`config.mk`:
```
export PLATFORM = asap7
export DESIGN_NAME = trap_sequencer
export DESIGN_NICKNAME = d
export VERILOG_FILES = /design/src/rtl/trap_sequencer.sv
export SDC_FILE = /design/constraint.sdc
export NUM_CORES = 1
export LEC_CHECK = 0
export ABC_AREA = 1
export BUFFER_PORTS_ARGS = -buffer_cell BUFx4_ASAP7_75t_R
export CAP_MARGIN = 40
export CORE_MARGIN = 2
export CORE_UTILIZATION = 38
export CORNER = TC
export DETAILED_ROUTE_END_ITERATION = 6
export PLACE_DENSITY = 0.66
export SYNTH_ARGS = -nofsm -noshare
export SYNTH_HDL_FRONTEND = slang
export SYNTH_SLANG_ARGS = --single-unit
```
`constraint.sdc`:
```
# times in ps, capacitances in fF
create_clock -name clk -period 750 [get_ports clk]
set_input_delay 150 -clock clk [delete_from_list [all_inputs] [get_ports clk]]
set_output_delay 150 -clock clk [all_outputs]
set_load 2 [all_outputs]
```
`src/rtl/trap_sequencer.sv`:
```
// Machine-mode trap/return sequencer.
// Chooses between synchronous exceptions, interrupts, MRET and WFI at the retire point.
// Walks the shared CSR write port through the mepc/mcause/mstatus updates, then redirects the PC.
// All outputs except kill are registered from the next state, so they line up with the state they belong to.
module trap_sequencer #(
   parameter int XLEN        = 32,
   parameter bit VECTORED_EN = 1'b1
) (
   input  logic            clk,
   input  logic            rst,
   input  logic            instr_valid,
   input  logic [XLEN-1:0] instr_pc,
   input  logic            exc_request,
   input  logic            inst_invalid,
   input  logic [XLEN-1:0] exc_cause_in,
   input  logic            exc_ret,
   input  logic            is_wfi,
   input  logic            irq_msip,
   input  logic            irq_mtip,
   input  logic            irq_meip,
   input  logic [XLEN-1:0] mstatus_in,
   input  logic [XLEN-1:0] mie_in,
   input  logic [XLEN-1:0] mtvec_in,
   input  logic [XLEN-1:0] mepc_in,
   output logic            kill,
   output logic            stall,
   output logic            csr_we,
   output logic [11:0]     csr_addr,
   output logic [XLEN-1:0] csr_wdata,
   output logic            pc_redirect,
   output logic [XLEN-1:0] pc_target,
   output logic            trap_taken,
   output logic            wfi_sleep
);

   typedef enum logic [2:0] {
      IDLE, SAVE_EPC, SAVE_CAUSE, SAVE_STATUS, MRET_STATUS, REDIRECT, WFI
   } state_t;

   localparam logic [11:0] ADDR_MSTATUS = 12'h300;
   localparam logic [11:0] ADDR_MEPC    = 12'h341;
   localparam logic [11:0] ADDR_MCAUSE  = 12'h342;

   state_t          state, state_next;
   logic [XLEN-1:0] epc, epc_next;
   logic [XLEN-1:0] cause, cause_next;
   logic            is_trap, is_trap_next;

   logic [2:0]      pend;
   logic            irq_en;
   logic            trap_event;
   logic [XLEN-1:0] irq_cause;
   logic [XLEN-1:0] trap_base;
   logic [XLEN-1:0] trap_target;
   logic [XLEN-1:0] status_trap;
   logic [XLEN-1:0] status_mret;

   logic            stall_next, csr_we_next, pc_redirect_next, trap_taken_next, wfi_sleep_next;
   logic [11:0]     csr_addr_next;
   logic [XLEN-1:0] csr_wdata_next, pc_target_next;
   logic            unused_bits;

   // Only the MSIE/MTIE/MEIE bits of mie matter here; fold the rest away.
   assign unused_bits = ^mie_in;

   assign pend       = {irq_meip & mie_in[11], irq_msip & mie_in[3], irq_mtip & mie_in[7]};
   assign irq_en     = mstatus_in[3] & (|pend);
   assign trap_event = inst_invalid | exc_request | irq_en;

   // The retiring instruction is squashed for any trap, including interrupts (it re-executes after return).
   assign kill = (state == IDLE) & instr_valid & trap_event;

   // Interrupt cause: external beats software beats timer.
   always_comb begin
      irq_cause         = '0;
      irq_cause[XLEN-1] = 1'b1;
      if (pend[2])      irq_cause[3:0] = 4'hB;
      else if (pend[1]) irq_cause[3:0] = 4'h3;
      else              irq_cause[3:0] = 4'h7;
   end

   // Trap vector: direct base, or base + 4*code for interrupts in vectored mode.
   always_comb begin
      trap_base   = {mtvec_in[XLEN-1:2], 2'b00};
      trap_target = trap_base;
      if (VECTORED_EN && (mtvec_in[1:0] == 2'b01) && cause[XLEN-1])
         trap_target = trap_base + {{(XLEN-7){1'b0}}, cause[4:0], 2'b00};
   end

   // mstatus images for trap entry (stack MIE into MPIE) and MRET (pop MPIE into MIE).
   always_comb begin
      status_trap        = mstatus_in;
      status_trap[7]     = mstatus_in[3];
      status_trap[3]     = 1'b0;
      status_trap[12:11] = 2'b11;
      status_mret        = mstatus_in;
      status_mret[3]     = mstatus_in[7];
      status_mret[7]     = 1'b1;
      status_mret[12:11] = 2'b11;
   end

   // Next state and trap context capture; events are only looked at in IDLE.
   always_comb begin
      state_next   = state;
      epc_next     = epc;
      cause_next   = cause;
      is_trap_next = is_trap;
      case (state)
         IDLE: begin
            if (instr_valid) begin
               if (trap_event) begin
                  state_next   = SAVE_EPC;
                  epc_next     = instr_pc;
                  is_trap_next = 1'b1;
                  if (inst_invalid)     cause_next = {{(XLEN-2){1'b0}}, 2'b10};
                  else if (exc_request) cause_next = exc_cause_in;
                  else                  cause_next = irq_cause;
               end else if (exc_ret) begin
                  state_next   = MRET_STATUS;
                  is_trap_next = 1'b0;
               end else if (is_wfi) begin
                  state_next = WFI;
               end
            end
         end
         SAVE_EPC:    state_next = SAVE_CAUSE;
         SAVE_CAUSE:  state_next = SAVE_STATUS;
         SAVE_STATUS: state_next = REDIRECT;
         MRET_STATUS: state_next = REDIRECT;
         REDIRECT:    state_next = IDLE;
         WFI:         if (|pend) state_next = IDLE;
         default:     state_next = IDLE;
      endcase
   end

   // Output values for the state being entered, so each registered output matches its state.
   always_comb begin
      stall_next       = (state_next != IDLE);
      csr_we_next      = 1'b0;
      csr_addr_next    = '0;
      csr_wdata_next   = '0;
      pc_redirect_next = 1'b0;
      pc_target_next   = '0;
      trap_taken_next  = 1'b0;
      wfi_sleep_next   = 1'b0;
      case (state_next)
         SAVE_EPC: begin
            csr_we_next    = 1'b1;
            csr_addr_next  = ADDR_MEPC;
            csr_wdata_next = {epc_next[XLEN-1:2], 2'b00};
         end
         SAVE_CAUSE: begin
            csr_we_next    = 1'b1;
            csr_addr_next  = ADDR_MCAUSE;
            csr_wdata_next = cause_next;
         end
         SAVE_STATUS: begin
            csr_we_next    = 1'b1;
            csr_addr_next  = ADDR_MSTATUS;
            csr_wdata_next = status_trap;
         end
         MRET_STATUS: begin
            csr_we_next    = 1'b1;
            csr_addr_next  = ADDR_MSTATUS;
            csr_wdata_next = status_mret;
         end
         REDIRECT: begin
            pc_redirect_next = 1'b1;
            pc_target_next   = is_trap_next ? trap_target : mepc_in;
            trap_taken_next  = is_trap_next;
         end
         WFI:     wfi_sleep_next = 1'b1;
         default: ;
      endcase
   end

   // State, trap context and output registers; reset abandons any sequence in flight.
   always_ff @(posedge clk) begin
      if (rst) begin
         state       <= IDLE;
         epc         <= '0;
         cause       <= '0;
         is_trap     <= 1'b0;
         stall       <= 1'b0;
         csr_we      <= 1'b0;
         csr_addr    <= '0;
         csr_wdata   <= '0;
         pc_redirect <= 1'b0;
         pc_target   <= '0;
         trap_taken  <= 1'b0;
         wfi_sleep   <= 1'b0;
      end else begin
         state       <= state_next;
         epc         <= epc_next;
         cause       <= cause_next;
         is_trap     <= is_trap_next;
         stall       <= stall_next;
         csr_we      <= csr_we_next;
         csr_addr    <= csr_addr_next;
         csr_wdata   <= csr_wdata_next;
         pc_redirect <= pc_redirect_next;
         pc_target   <= pc_target_next;
         trap_taken  <= trap_taken_next;
         wfi_sleep   <= wfi_sleep_next;
      end
   end

endmodule

```
==> results of run 1 <==
report_power, final:
part,switching (mW),leakage (nW),internal [mW]
Sequential,0.00542,24.1,0.193
Combinational,0.0956,80.8,0.0688
Clock,0.0698,2.24,0.0298
Total,0.171,107,0.291
how the worst max path moves through the flow:
stage	from	end	slack, ps	cells past startpoint
after floorplan	mtvec_in[2]	pc_target[24]$_SDFF_PP0_	231	15
final	instr_valid	kill	214	6
after global placement	mtvec_in[2]	pc_target[28]$_SDFF_PP0_	177	16
after detailed placement	mtvec_in[2]	pc_target[28]$_SDFF_PP0_	174	16
after CTS	instr_valid	kill	214	6
after global routing	instr_valid	kill	202	6
state kept, by name (all words and copies together) (netlist names):
signal,count
csr_addr,4
is_trap,1
state,3
pc_target,32
stall,1
pc_redirect,1
csr_wdata,32
trap_taken,1
csr_we,1
wfi_sleep,1
cause,32
stage by stage:
step / std cells / power (mW) / setup slack [ps] / hold slack, ps / utilization
global route: 1092 / 0.480 / 202 / 69.3 / 0.508
floorplan: 759 / 0.321 / 231 / 66.6 / -
global placement: 1076 / 0.372 / 177 / 67.7 / 0.496
detailed placement: 1076 / 0.373 / 174 / 68.2 / 0.496
finish: 1092 / 0.462 / 214 / 67.0 / 0.508
CTS: 1092 / 0.467 / 214 / 67.6 / 0.508
worst register-to-register path, stage by stage, from the launching register on:
cell      delay (ps)
DFFHQNx1          69
NOR2x1            23
FAx1              44
AO21x1            33
OAI21x1           12
MAJx2             30
FAx1              29
NOR2x1            31
NAND3x1           29
INVx1             33
NAND3x1           43
INVx1             26
AOI21x1           18
OAI21x1           12
AOI21x1           15
kinds of logic (layout without fill, tap and decap cells):
| family | after synthesis | in the layout | synth area share |
|---|---|---|---|
| AND/OR/NAND/NOR | 255 | 255 | 0.268 |
| buffers and inverters | 200 | 421 | 0.116 |
| AO/OA/AOI/OAI | 168 | 168 | 0.221 |
| flip-flops | 109 | 109 | 0.358 |
| XOR/XNOR | 16 | 16 | 0.0289 |
| adder cells (fa/ha/maj) | 4 | 4 | 0.00837 |
| other | 1 | 7 | 0.000493 |
cells in the final DEF (no fill, tap or decap), types with 10 or more instances in the layout:
cell type  instances
AO22x1            12
OAI21x1           51
NAND2x1           73
NOR2x1            84
NAND3x1           10
AND4x1            12
INVx1            153
BUFx4            252
AND3x1            34
OA21x2            11
DFFHQNx1         109
AND2x2            27
XNOR2x2           11
AOI21x1           81
per-layer routing:
metal / global-route usage / up-vias / share of wire
M7: 0 / - / 0
M6: 0 / 0 / 0
M5: 0.0542 / 0 / 0.12
M4: 0.0573 / 152 / 0.15
M3: 0.125 / 413 / 0.37
M2: 0.152 / 3270 / 0.36
M1: - / 2766 / -
final cells by class:
class,count,area share
inverter,156,0.0587
clock inverter,7,0.0158
clock buffer,9,0.00785
sequential,109,0.272
timing repair buffer,249,0.216
tie,7,0.00262
multi-input combinational,443,0.399
tap,112,0.0279
==> summary.txt, run 1 <==
status - completed
final wirelength - 2.38 mm
Remaining Overflow, GRT - 0
DP Area - 114 um^2
Setup Buffers After CTS - 0
crit path capture type - primary output
Startpoint Class - input port
H-tree Lvls - 3
CTS root buf - BUFx4
arrival time at the worst endpoint - 386 ps
Ports - 284
Clock Path Buffers - 2
top_reg_cell synth - DFFHQNx1
vias in the first global route - 6353
post-CTS sizing - 0
Hold Crit Depth - 3
RSZ-0062 raised after global routing - false
#FFs+latches synth - 109
drt first pass iters - 4
R2R Path End - pc_target[24]$_SDFF_PP0_
syn_area_per_cell - 0.118 um^2
DRC Markers - 0
Required @ worst endpoint - 600 ps
biggest area consumer among synthesized cells - DFFHQNx1
CP max-delay cell - BUFx3
Multi-input gate area - 46.7 um^2
FILL cells - 1256
final hold viol count - 0
final net count - 1180
CP dominant cell by count - BUFx4
number of vias per cell - 6.04
DR WL/cell - 2.18 um
DRT antenna net count - 0
period utilization - 0.715
Area growth, synth to finish - 31.8%
Slew Limit Headroom - 0.304
Worst Path Buf+Inv - 4
Num CTS Buffers - 9
Site Rows - 56
initial core utilization - 0.386
P per Cell Area - 3950 mW/mm^2
routability-driven placement congestion ratio - 0.562
share of cells above drive strength 1 - 0.334
Hold Path End - cause[17]$_SDFF_PP0_
Fmax - 1.86 GHz
Final Cell Area - 117 um^2
# diodes - 0
PortBufs - 243
Clk pin slew, worst setup/hold paths - 39 ps
Die Width - 19.3 um
die height - 19.3 um
post-synth top area share - 0.358
Clk Latency, worst-skew pair - 69 ps
peak supply drop - 1.24 mV
CTS tree - built
top cells by count, synth - INVx1 (154), DFFHQNx1 (109), NOR2x1 (84)
CP peak stage delay - 71 ps
M2 Wirelength - 848 um
fin. max-slew vios - 0
Die Area - 372 um^2
Final setup viols - 0
most common cell in the netlist - INVx1
DRT iter0 DRCs - 52
max_cap viols - 0
r2r worst-path depth - 14
sequential element share of the synthesized area - 0.358
class of the worst hold path - flop to flop
kind of critical path - input port to primary output
Top Family by Delay on Critical Path - buffers and inverters
Worst Tran Pin Value - 223 ps
post-synthesis cell type count - 30
synth warn - 1
routed wl M3 - 888 um
clk sinks - 109
FFs w/ async S/R, synth - 0
min cycle time layout - 536 ps
internal reg-to-reg setup slack - 290 ps
Tot GR Track Use - 0.0773
largest net degree at the start of global routing - 37
Post-CTS Hold Buffers - 0
synthesized area - 88.8 um^2
core area - 230 um^2
Setup TNS - 0 ps
crit path cell chain - BUFx4 > AND4x1 > INVx2 > AOI21x1 > BUFx3 > BUFx4
HPWL Detailed - 1.96 mm
DR WL M4 - 367 um
global-route wire length before repair - 3.54 mm
DR vias - 6601
register area - 31.8 um^2
Gate Count Post-Synth - 753
Clock Skew - 5.47 ps
Critical R2R Launch - cause[0]$_SDFF_PP0_
hold_sp - cause[17]$_SDFF_PP0_
leakage power - 107 nW
synth top area cells - DFFHQNx1 (36%), AOI21x1 (11%), NOR2x1 (8.3%)
CP Max Fanout - 36
Note: power is estimated with default switching activity, not from simulation.
==> inputs of run 2 (changes only) <==
--- a/config.mk
+++ b/config.mk
@@ -5,14 +5,14 @@
 export SDC_FILE = /design/constraint.sdc
 export NUM_CORES = 1
 export LEC_CHECK = 0
-export ABC_AREA = 1
+export ABC_AREA = 0
 export BUFFER_PORTS_ARGS = -buffer_cell BUFx4_ASAP7_75t_R
 export CAP_MARGIN = 40
 export CORE_MARGIN = 2
 export CORE_UTILIZATION = 38
 export CORNER = TC
 export DETAILED_ROUTE_END_ITERATION = 6
-export PLACE_DENSITY = 0.66
+export PLACE_DENSITY = 0.68
 export SYNTH_ARGS = -nofsm -noshare
 export SYNTH_HDL_FRONTEND = slang
 export SYNTH_SLANG_ARGS = --single-unit
==> constraint.sdc (replaced) <==
# times in ps, capacitances in fF
create_clock -name clk -period 505 [get_ports clk]
set_input_delay 101 -clock clk [delete_from_list [all_inputs] [get_ports clk]]
set_output_delay 101 -clock clk [all_outputs]
set_load 2 [all_outputs]
==> run 2 against run 1 <==
Effect of this change:
- die area down 12%
- largest power group unchanged
- clock skew decreased by 0.32 ps
- critical path depth rose by 8
- wire length down 8.1%
==> summary.txt, run 2 <==
status - completed (unchanged)
FFs w/ async S/R, synth - 0 (unchanged)
DRT antenna net count - 0 (unchanged)
Placed Instances - 898 (was 1076)
HPWL Detailed - 1.81 mm (was 1.96 mm)
largest registers - cause x32, csr_wdata x32, pc_target x32 (unchanged)
Top Family by Delay on Critical Path - simple AND/OR/NAND/NOR gates (was buffers and inverters)
drt first pass iters - 3 (was 4)
crit path cell chain - INVx1 > AND2x2 > FAx1 > INVx1 > MAJx2 > MAJx2 > FAx1 > INVx1 > AND3x1 > AND5x1 > BUFx6f > AND4x1 > XOR2x2 > OA211x2 (was BUFx4 > AND4x1 > INVx2 > AOI21x1 > BUFx3 > BUFx4)
register area - 31.8 um^2 (unchanged)
top cells by count, synth - INVx1 (123), DFFHQNx1 (109), AND2x2 (47) (was INVx1 (154), DFFHQNx1 (109), NOR2x1 (84))
#FFs+latches synth - 109 (unchanged)
share of cells above drive strength 1 - 0.496 (was 0.334)
routability-driven placement congestion ratio - 0.582 (was 0.562)
period utilization - 0.864
final wirelength - 2.19 mm (was 2.38 mm)
FILL cells - 1005 (was 1256)
die height - 18.1 um (was 19.3 um)
CP dominant cell by count - INVx1 (was BUFx4)
Area growth, synth to finish - 37.2% (was 31.8%)
CTS tree - built (unchanged)
sequential element share of the synthesized area - 0.419 (was 0.358)
core area - 193 um^2 (was 230 um^2)
synthesized area - 75.9 um^2 (was 88.8 um^2)
clock share of power - 0.235 (was 0.216)
biggest area consumer among synthesized cells - DFFHQNx1 (unchanged)
kind of critical path - flop to flop (was input port to primary output)
sw power - 0.203 mW (was 0.171 mW)
initial core utilization - 0.392 (was 0.386)
Worst Path Buf+Inv - 4 (unchanged)
syn_area_per_cell - 0.131 um^2 (was 0.118 um^2)
clk sinks - 109 (unchanged)
Ports - 284 (unchanged)
post-CTS sizing - 0 (unchanged)
Int Power - 0.478 mW (was 0.291 mW)
PortBufs - 243 (unchanged)
DRC Markers - 0 (unchanged)
crit path capture type - flop (was primary output)
most frequent cells in the layout - BUFx4 (252), INVx1 (123), DFFHQNx1 (109), AND2x2 (47), NOR2x1 (31) (was BUFx4 (252), INVx1 (153), DFFHQNx1 (109), NOR2x1 (84), AOI21x1 (81))
Required @ worst endpoint - 572 ps (was 600 ps)
Fmax - 2.29 GHz
vias in the first global route - 5883 (was 6353)
Clock Skew - 5.15 ps (was 5.47 ps)
synth warn - 1 (unchanged)
Final Cell Area - 104 um^2 (was 117 um^2)
Slew Limit Headroom - 0.547 (was 0.304)
Multi-input gate area - 35.4 um^2 (was 46.7 um^2)
global-route wire length before repair - 3.24 mm (was 3.54 mm)
Gate Count Post-Synth - 577 (was 753)
Remaining Overflow, GRT - 0 (unchanged)
Startpoint Class - flop (was input port)
final net count - 1012 (was 1180)
P per Cell Area - 6550 mW/mm^2 (was 3950 mW/mm^2)
Clock Path Buffers - 2 (unchanged)
peak supply drop - 1.89 mV (was 1.24 mV)
Sw Ratio - 0.298 (was 0.370)
Num CTS Buffers - 9 (unchanged)
Worst Tran Pin Value - 145 ps (was 223 ps)
# diodes - 0 (unchanged)
Post-Layout Cell Count - 914 (was 1092)
top_reg_cell synth - DFFHQNx1 (unchanged)
CP Max Fanout - 12 (was 36)
Comb pwr share - 0.322 (was 0.356)
final hold viol count - 0 (unchanged)
number of vias per cell - 6.50 (was 6.04)
Setup TNS - 0 ps (unchanged)
DRT iter0 DRCs - 87 (was 52)
leakage power - 102 nW (was 107 nW)
CP peak stage delay - 64 ps (was 71 ps)
Setup Buffers After CTS - 0 (unchanged)
Die Width - 18.1 um (was 19.3 um)
Tot GR Track Use - 0.0799 (was 0.0773)
arrival time at the worst endpoint - 503 ps (was 386 ps)
H-tree Lvls - 3 (unchanged)
Clk Latency, worst-skew pair - 70 ps (was 69 ps)
RSZ-0062 raised after global routing - false (unchanged)
CTS root buf - BUFx4 (unchanged)
most common cell in the netlist - INVx1 (unchanged)
Die Area - 329 um^2 (was 372 um^2)
Clk pin slew, worst setup/hold paths - 32 ps (was 39 ps)
Final setup viols - 0 (unchanged)
post-synth top area share - 0.419 (was 0.358)
largest net degree at the start of global routing - 36 (was 37)
fin. max-slew vios - 0 (unchanged)
commonest non-fill, non-tap cell in the layout - BUFx4 (unchanged)
DR WL/cell - 2.39 um (was 2.18 um)
Site Rows - 51 (was 56)
class of the worst hold path - input port to flop (was flop to flop)
Post-CTS Hold Buffers - 0 (unchanged)
post-synthesis cell type count - 34 (was 30)
synth top area cells - DFFHQNx1 (42%), INVx1 (7.1%), AO222x2 (6.0%) (was DFFHQNx1 (36%), AOI21x1 (11%), NOR2x1 (8.3%))
CP max-delay cell - DFFHQNx1 (was BUFx3)
Reg power frac - 0.443 (was 0.429)
min cycle time layout - 436 ps
Layout Utilization - 0.538 (was 0.508)
DP Area - 102 um^2 (was 114 um^2)
max_cap viols - 0 (unchanged)
DR vias - 5945 (was 6601)
run 2: cell count changes in the layout (fill, tap and decap cells not counted), sizes merged, moves of 12 or more:
| cell | delta |
|---|---|
| AO222 | +26 |
| AO22 | +12 |
| NAND2 | -53 |
| AOI22 | +25 |
| NOR2 | -54 |
| AND2 | +20 |
| AOI21 | -75 |
| OAI21 | -46 |
| AND3 | -12 |
| INV | -31 |
run 2: power groups by stage:
stage | logic, mW | clock network (mW) | registers [mW]
2_1_floorplan | 0.144 | 0 | 0.312
6_report | 0.219 | 0.160 | 0.301
3_3_place_gp | 0.219 | 0 | 0.313
3_5_place_dp | 0.221 | 0 | 0.313
5_1_grt | 0.231 | 0.170 | 0.302
4_1_cts | 0.222 | 0.163 | 0.302
run 2: kinds of logic (layout without fill, tap and decap cells):
family	after synthesis	after routing	share of synthesized area
compound gates	128	128	0.230
simple gates	143	143	0.168
xor+xnor	27	27	0.0571
other cells	1	7	0.000577
fa+ha+maj	5	5	0.0115
flops	109	109	0.419
buf+inv	164	393	0.114
run 2: cell type report:
class	count	area share
clock buffer	12	0.0161
clock inverter	4	0.00589
inverter	124	0.0526
multi-input combinational	303	0.341
sequential	109	0.305
tap	102	0.0286
tie	7	0.00294
timing repair buffer	253	0.248
run 2: metrics by stage:
step / hold slack, ps / setup WS, ps / power [mW]
floorplan: 62.7 / 32.8 / 0.456
finish: 53.3 / 68.5 / 0.681
global placement: 64.7 / 24.7 / 0.533
CTS: 48.5 / 69.1 / 0.686
global route: 45.8 / 54.6 / 0.703
detailed placement: 64.9 / 24.6 / 0.535
run 2: routing by layer:
layer | up-vias | wire [um] | GRT usage
M1 | 2361 | - | -
M2 | 2950 | 696 | 0.144
M3 | 410 | 865 | 0.134
M4 | 224 | 265 | 0.0452
M5 | 0 | 361 | 0.0792
M6 | 0 | 0 | 0
M7 | - | 0 | 0
run 2: worst paths after layout:
kind / from / end / slack, ps / cells past startpoint
setup / recovery: cause[0]$_SDFF_PP0_ / pc_target[25]$_SDFF_PP0_ / 69 / 14
hold / removal: mepc_in[0] / pc_target[0]$_SDFF_PP0_ / 53 / 2
setup reg to reg: cause[0]$_SDFF_PP0_ / pc_target[25]$_SDFF_PP0_ / 69 / 14
hold reg to reg: cause[11]$_SDFF_PP0_ / cause[11]$_SDFF_PP0_ / 64 / 3
==> inputs of run 3 (changes only) <==
--- a/config.mk
+++ b/config.mk
@@ -11,6 +11,7 @@
 export CORE_MARGIN = 2
 export CORE_UTILIZATION = 38
 export CORNER = TC
+export CTS_BUF_LIST = BUFx8_ASAP7_75t_R
 export DETAILED_ROUTE_END_ITERATION = 6
 export PLACE_DENSITY = 0.68
 export SYNTH_ARGS = -nofsm -noshare
==> run 3 against run 2 <==
Effect of this change:
- cell area up 0.21%
- hold slack improved by 11 ps
- power is 1.2% higher
- clock-buffer cell count is 2 lower
- combinational power about the same
- highest routed layer unchanged
==> summary.txt, run 3 (synthesis results as in run 2) <==
commonest non-fill, non-tap cell in the layout - BUFx4 (unchanged)
vias in the first global route - 5884 (was 5883)
DRT iter0 DRCs - 108 (was 87)
share of cells above drive strength 1 - 0.496 (unchanged)
largest registers - cause x32, csr_wdata x32, pc_target x32 (unchanged)
Post-CTS Hold Buffers - 0 (unchanged)
Clk Latency, worst-skew pair - 58 ps (was 70 ps)
DP Area - 102 um^2 (unchanged)
Fmax - 2.30 GHz (was 2.29 GHz)
Setup Buffers After CTS - 0 (unchanged)
Worst Tran Pin Value - 145 ps (about the same)
die height - 18.1 um (unchanged)
Pwr Total - 0.689 mW (was 0.681 mW)
status - completed (unchanged)
hold_sp - cause[11]$_SDFF_PP0_ (was mepc_in[0])
Clock Skew - 4.84 ps (was 5.15 ps)
Die Area - 329 um^2 (unchanged)
max_cap viols - 0 (unchanged)
peak supply drop - 1.91 mV (was 1.89 mV)
Setup TNS - 0 ps (unchanged)
# diodes - 0 (unchanged)
Startpoint Class - flop (unchanged)
drt first pass iters - 3 (unchanged)
arrival time at the worst endpoint - 488 ps (was 503 ps)
Area growth, synth to finish - 37.4% (was 37.2%)
Remaining Overflow, GRT - 0 (unchanged)
CP Max Fanout - 12 (unchanged)
crit path capture type - flop (unchanged)
Required @ worst endpoint - 557 ps (was 572 ps)
period utilization - 0.862 (was 0.864)
Num CTS Buffers - 9 (unchanged)
routability-driven placement congestion ratio - 0.582 (unchanged)
class of the worst hold path - flop to flop (was input port to flop)
Tot GR Track Use - 0.0798 (was 0.0799)
fin. max-slew vios - 0 (unchanged)
final wirelength - 2.19 mm (about the same)
number of vias per cell - 6.46 (was 6.50)
min cycle time layout - 436 ps (about the same)
HPWL Detailed - 1.81 mm (unchanged)
clk sinks - 109 (unchanged)
CTS tree - built (unchanged)
Final setup viols - 0 (unchanged)
final net count - 1012 (unchanged)
RSZ-0062 raised after global routing - false (unchanged)
core area - 193 um^2 (unchanged)
Ports - 284 (unchanged)
Critical R2R Launch - cause[0]$_SDFF_PP0_ (unchanged)
initial core utilization - 0.392 (unchanged)
most frequent cells in the layout - BUFx4 (243), INVx1 (123), DFFHQNx1 (109), AND2x2 (47), NOR2x1 (31) (was BUFx4 (252), INVx1 (123), DFFHQNx1 (109), AND2x2 (47), NOR2x1 (31))
CTS root buf - BUFx8 (was BUFx4)
DR vias - 5902 (was 5945)
kind of critical path - flop to flop (unchanged)
leakage power - 102 nW (about the same)
DRT antenna net count - 0 (unchanged)
Final Cell Area - 104 um^2 (about the same)
largest net degree at the start of global routing - 36 (unchanged)
global-route wire length before repair - 3.24 mm (about the same)
DRC Markers - 0 (unchanged)
Clock Path Buffers - 2 (unchanged)
Slew Limit Headroom - 0.548 (was 0.547)
H-tree Lvls - 3 (unchanged)
DR WL/cell - 2.39 um (about the same)
final hold viol count - 0 (unchanged)
P per Cell Area - 6610 mW/mm^2 (was 6550 mW/mm^2)
PortBufs - 243 (unchanged)
CP startpoint - cause[0]$_SDFF_PP0_ (unchanged)
Die Width - 18.1 um (unchanged)
Clk pin slew, worst setup/hold paths - 21 ps (was 32 ps)
post-CTS sizing - 0 (unchanged)
Site Rows - 51 (unchanged)
[run 3: critical path, cell delays in order (launching register included)]
cell	delay [ps]
DFFHQNx1	61
INVx1	20
AND2x2	24
FAx1	21
INVx1	16
MAJx2	25
MAJx2	25
FAx1	17
INVx1	22
AND3x1	31
AND5x1	47
BUFx6f	27
AND4x1	35
XOR2x2	29
OA211x2	31
[run 3: stage by stage]
| step | cells | setup WS (ps) | hold slack (ps) | util |
|---|---|---|---|---|
| 2_1_floorplan | 583 | 32.8 | 62.7 | - |
| 3_3_place_gp | 898 | 24.7 | 64.7 | 0.526 |
| 3_5_place_dp | 898 | 24.6 | 64.9 | 0.526 |
| 4_1_cts | 914 | 68.7 | 65.1 | 0.539 |
| 5_1_grt | 914 | 55.6 | 63.5 | 0.539 |
| 6_report | 914 | 69.5 | 64.6 | 0.539 |
[run 3: path summary, 6_finish.rpt]
kind	endpoint	slack (ps)	cells past startpoint
worst max-delay path	pc_target[25]$_SDFF_PP0_	69	14
worst max register to register	pc_target[25]$_SDFF_PP0_	69	14
worst min register to register	cause[11]$_SDFF_PP0_	65	3
worst min-delay path	cause[11]$_SDFF_PP0_	65	3
[run 3: cell type report]
type	count	area, um^2
sequential	109	31.8
timing repair buffer	253	25.8
clock buffer	10	1.75
clock inverter	6	0.758
inverter	124	5.47
tie	7	0.306
tap	102	2.97
multi-input combinational	303	35.4
fill	1003	89.1
[run 3: layer usage]
metal	up-vias	track usage	wire length, um
M1	2361	-	-
M2	2921	0.144	693
M3	403	0.134	864
M4	217	0.0459	270
M5	0	0.0778	361
M6	0	0	0
M7	-	0	0
[run 3: report_power, final]
| group | total, mW | switching, mW | internal, mW | leakage (nW) |
|---|---|---|---|---|
| combinational | 0.219 | 0.103 | 0.116 | 74.8 |
| sequential | 0.302 | 0.00886 | 0.293 | 24.1 |
| clock | 0.168 | 0.0937 | 0.0740 | 3.04 |
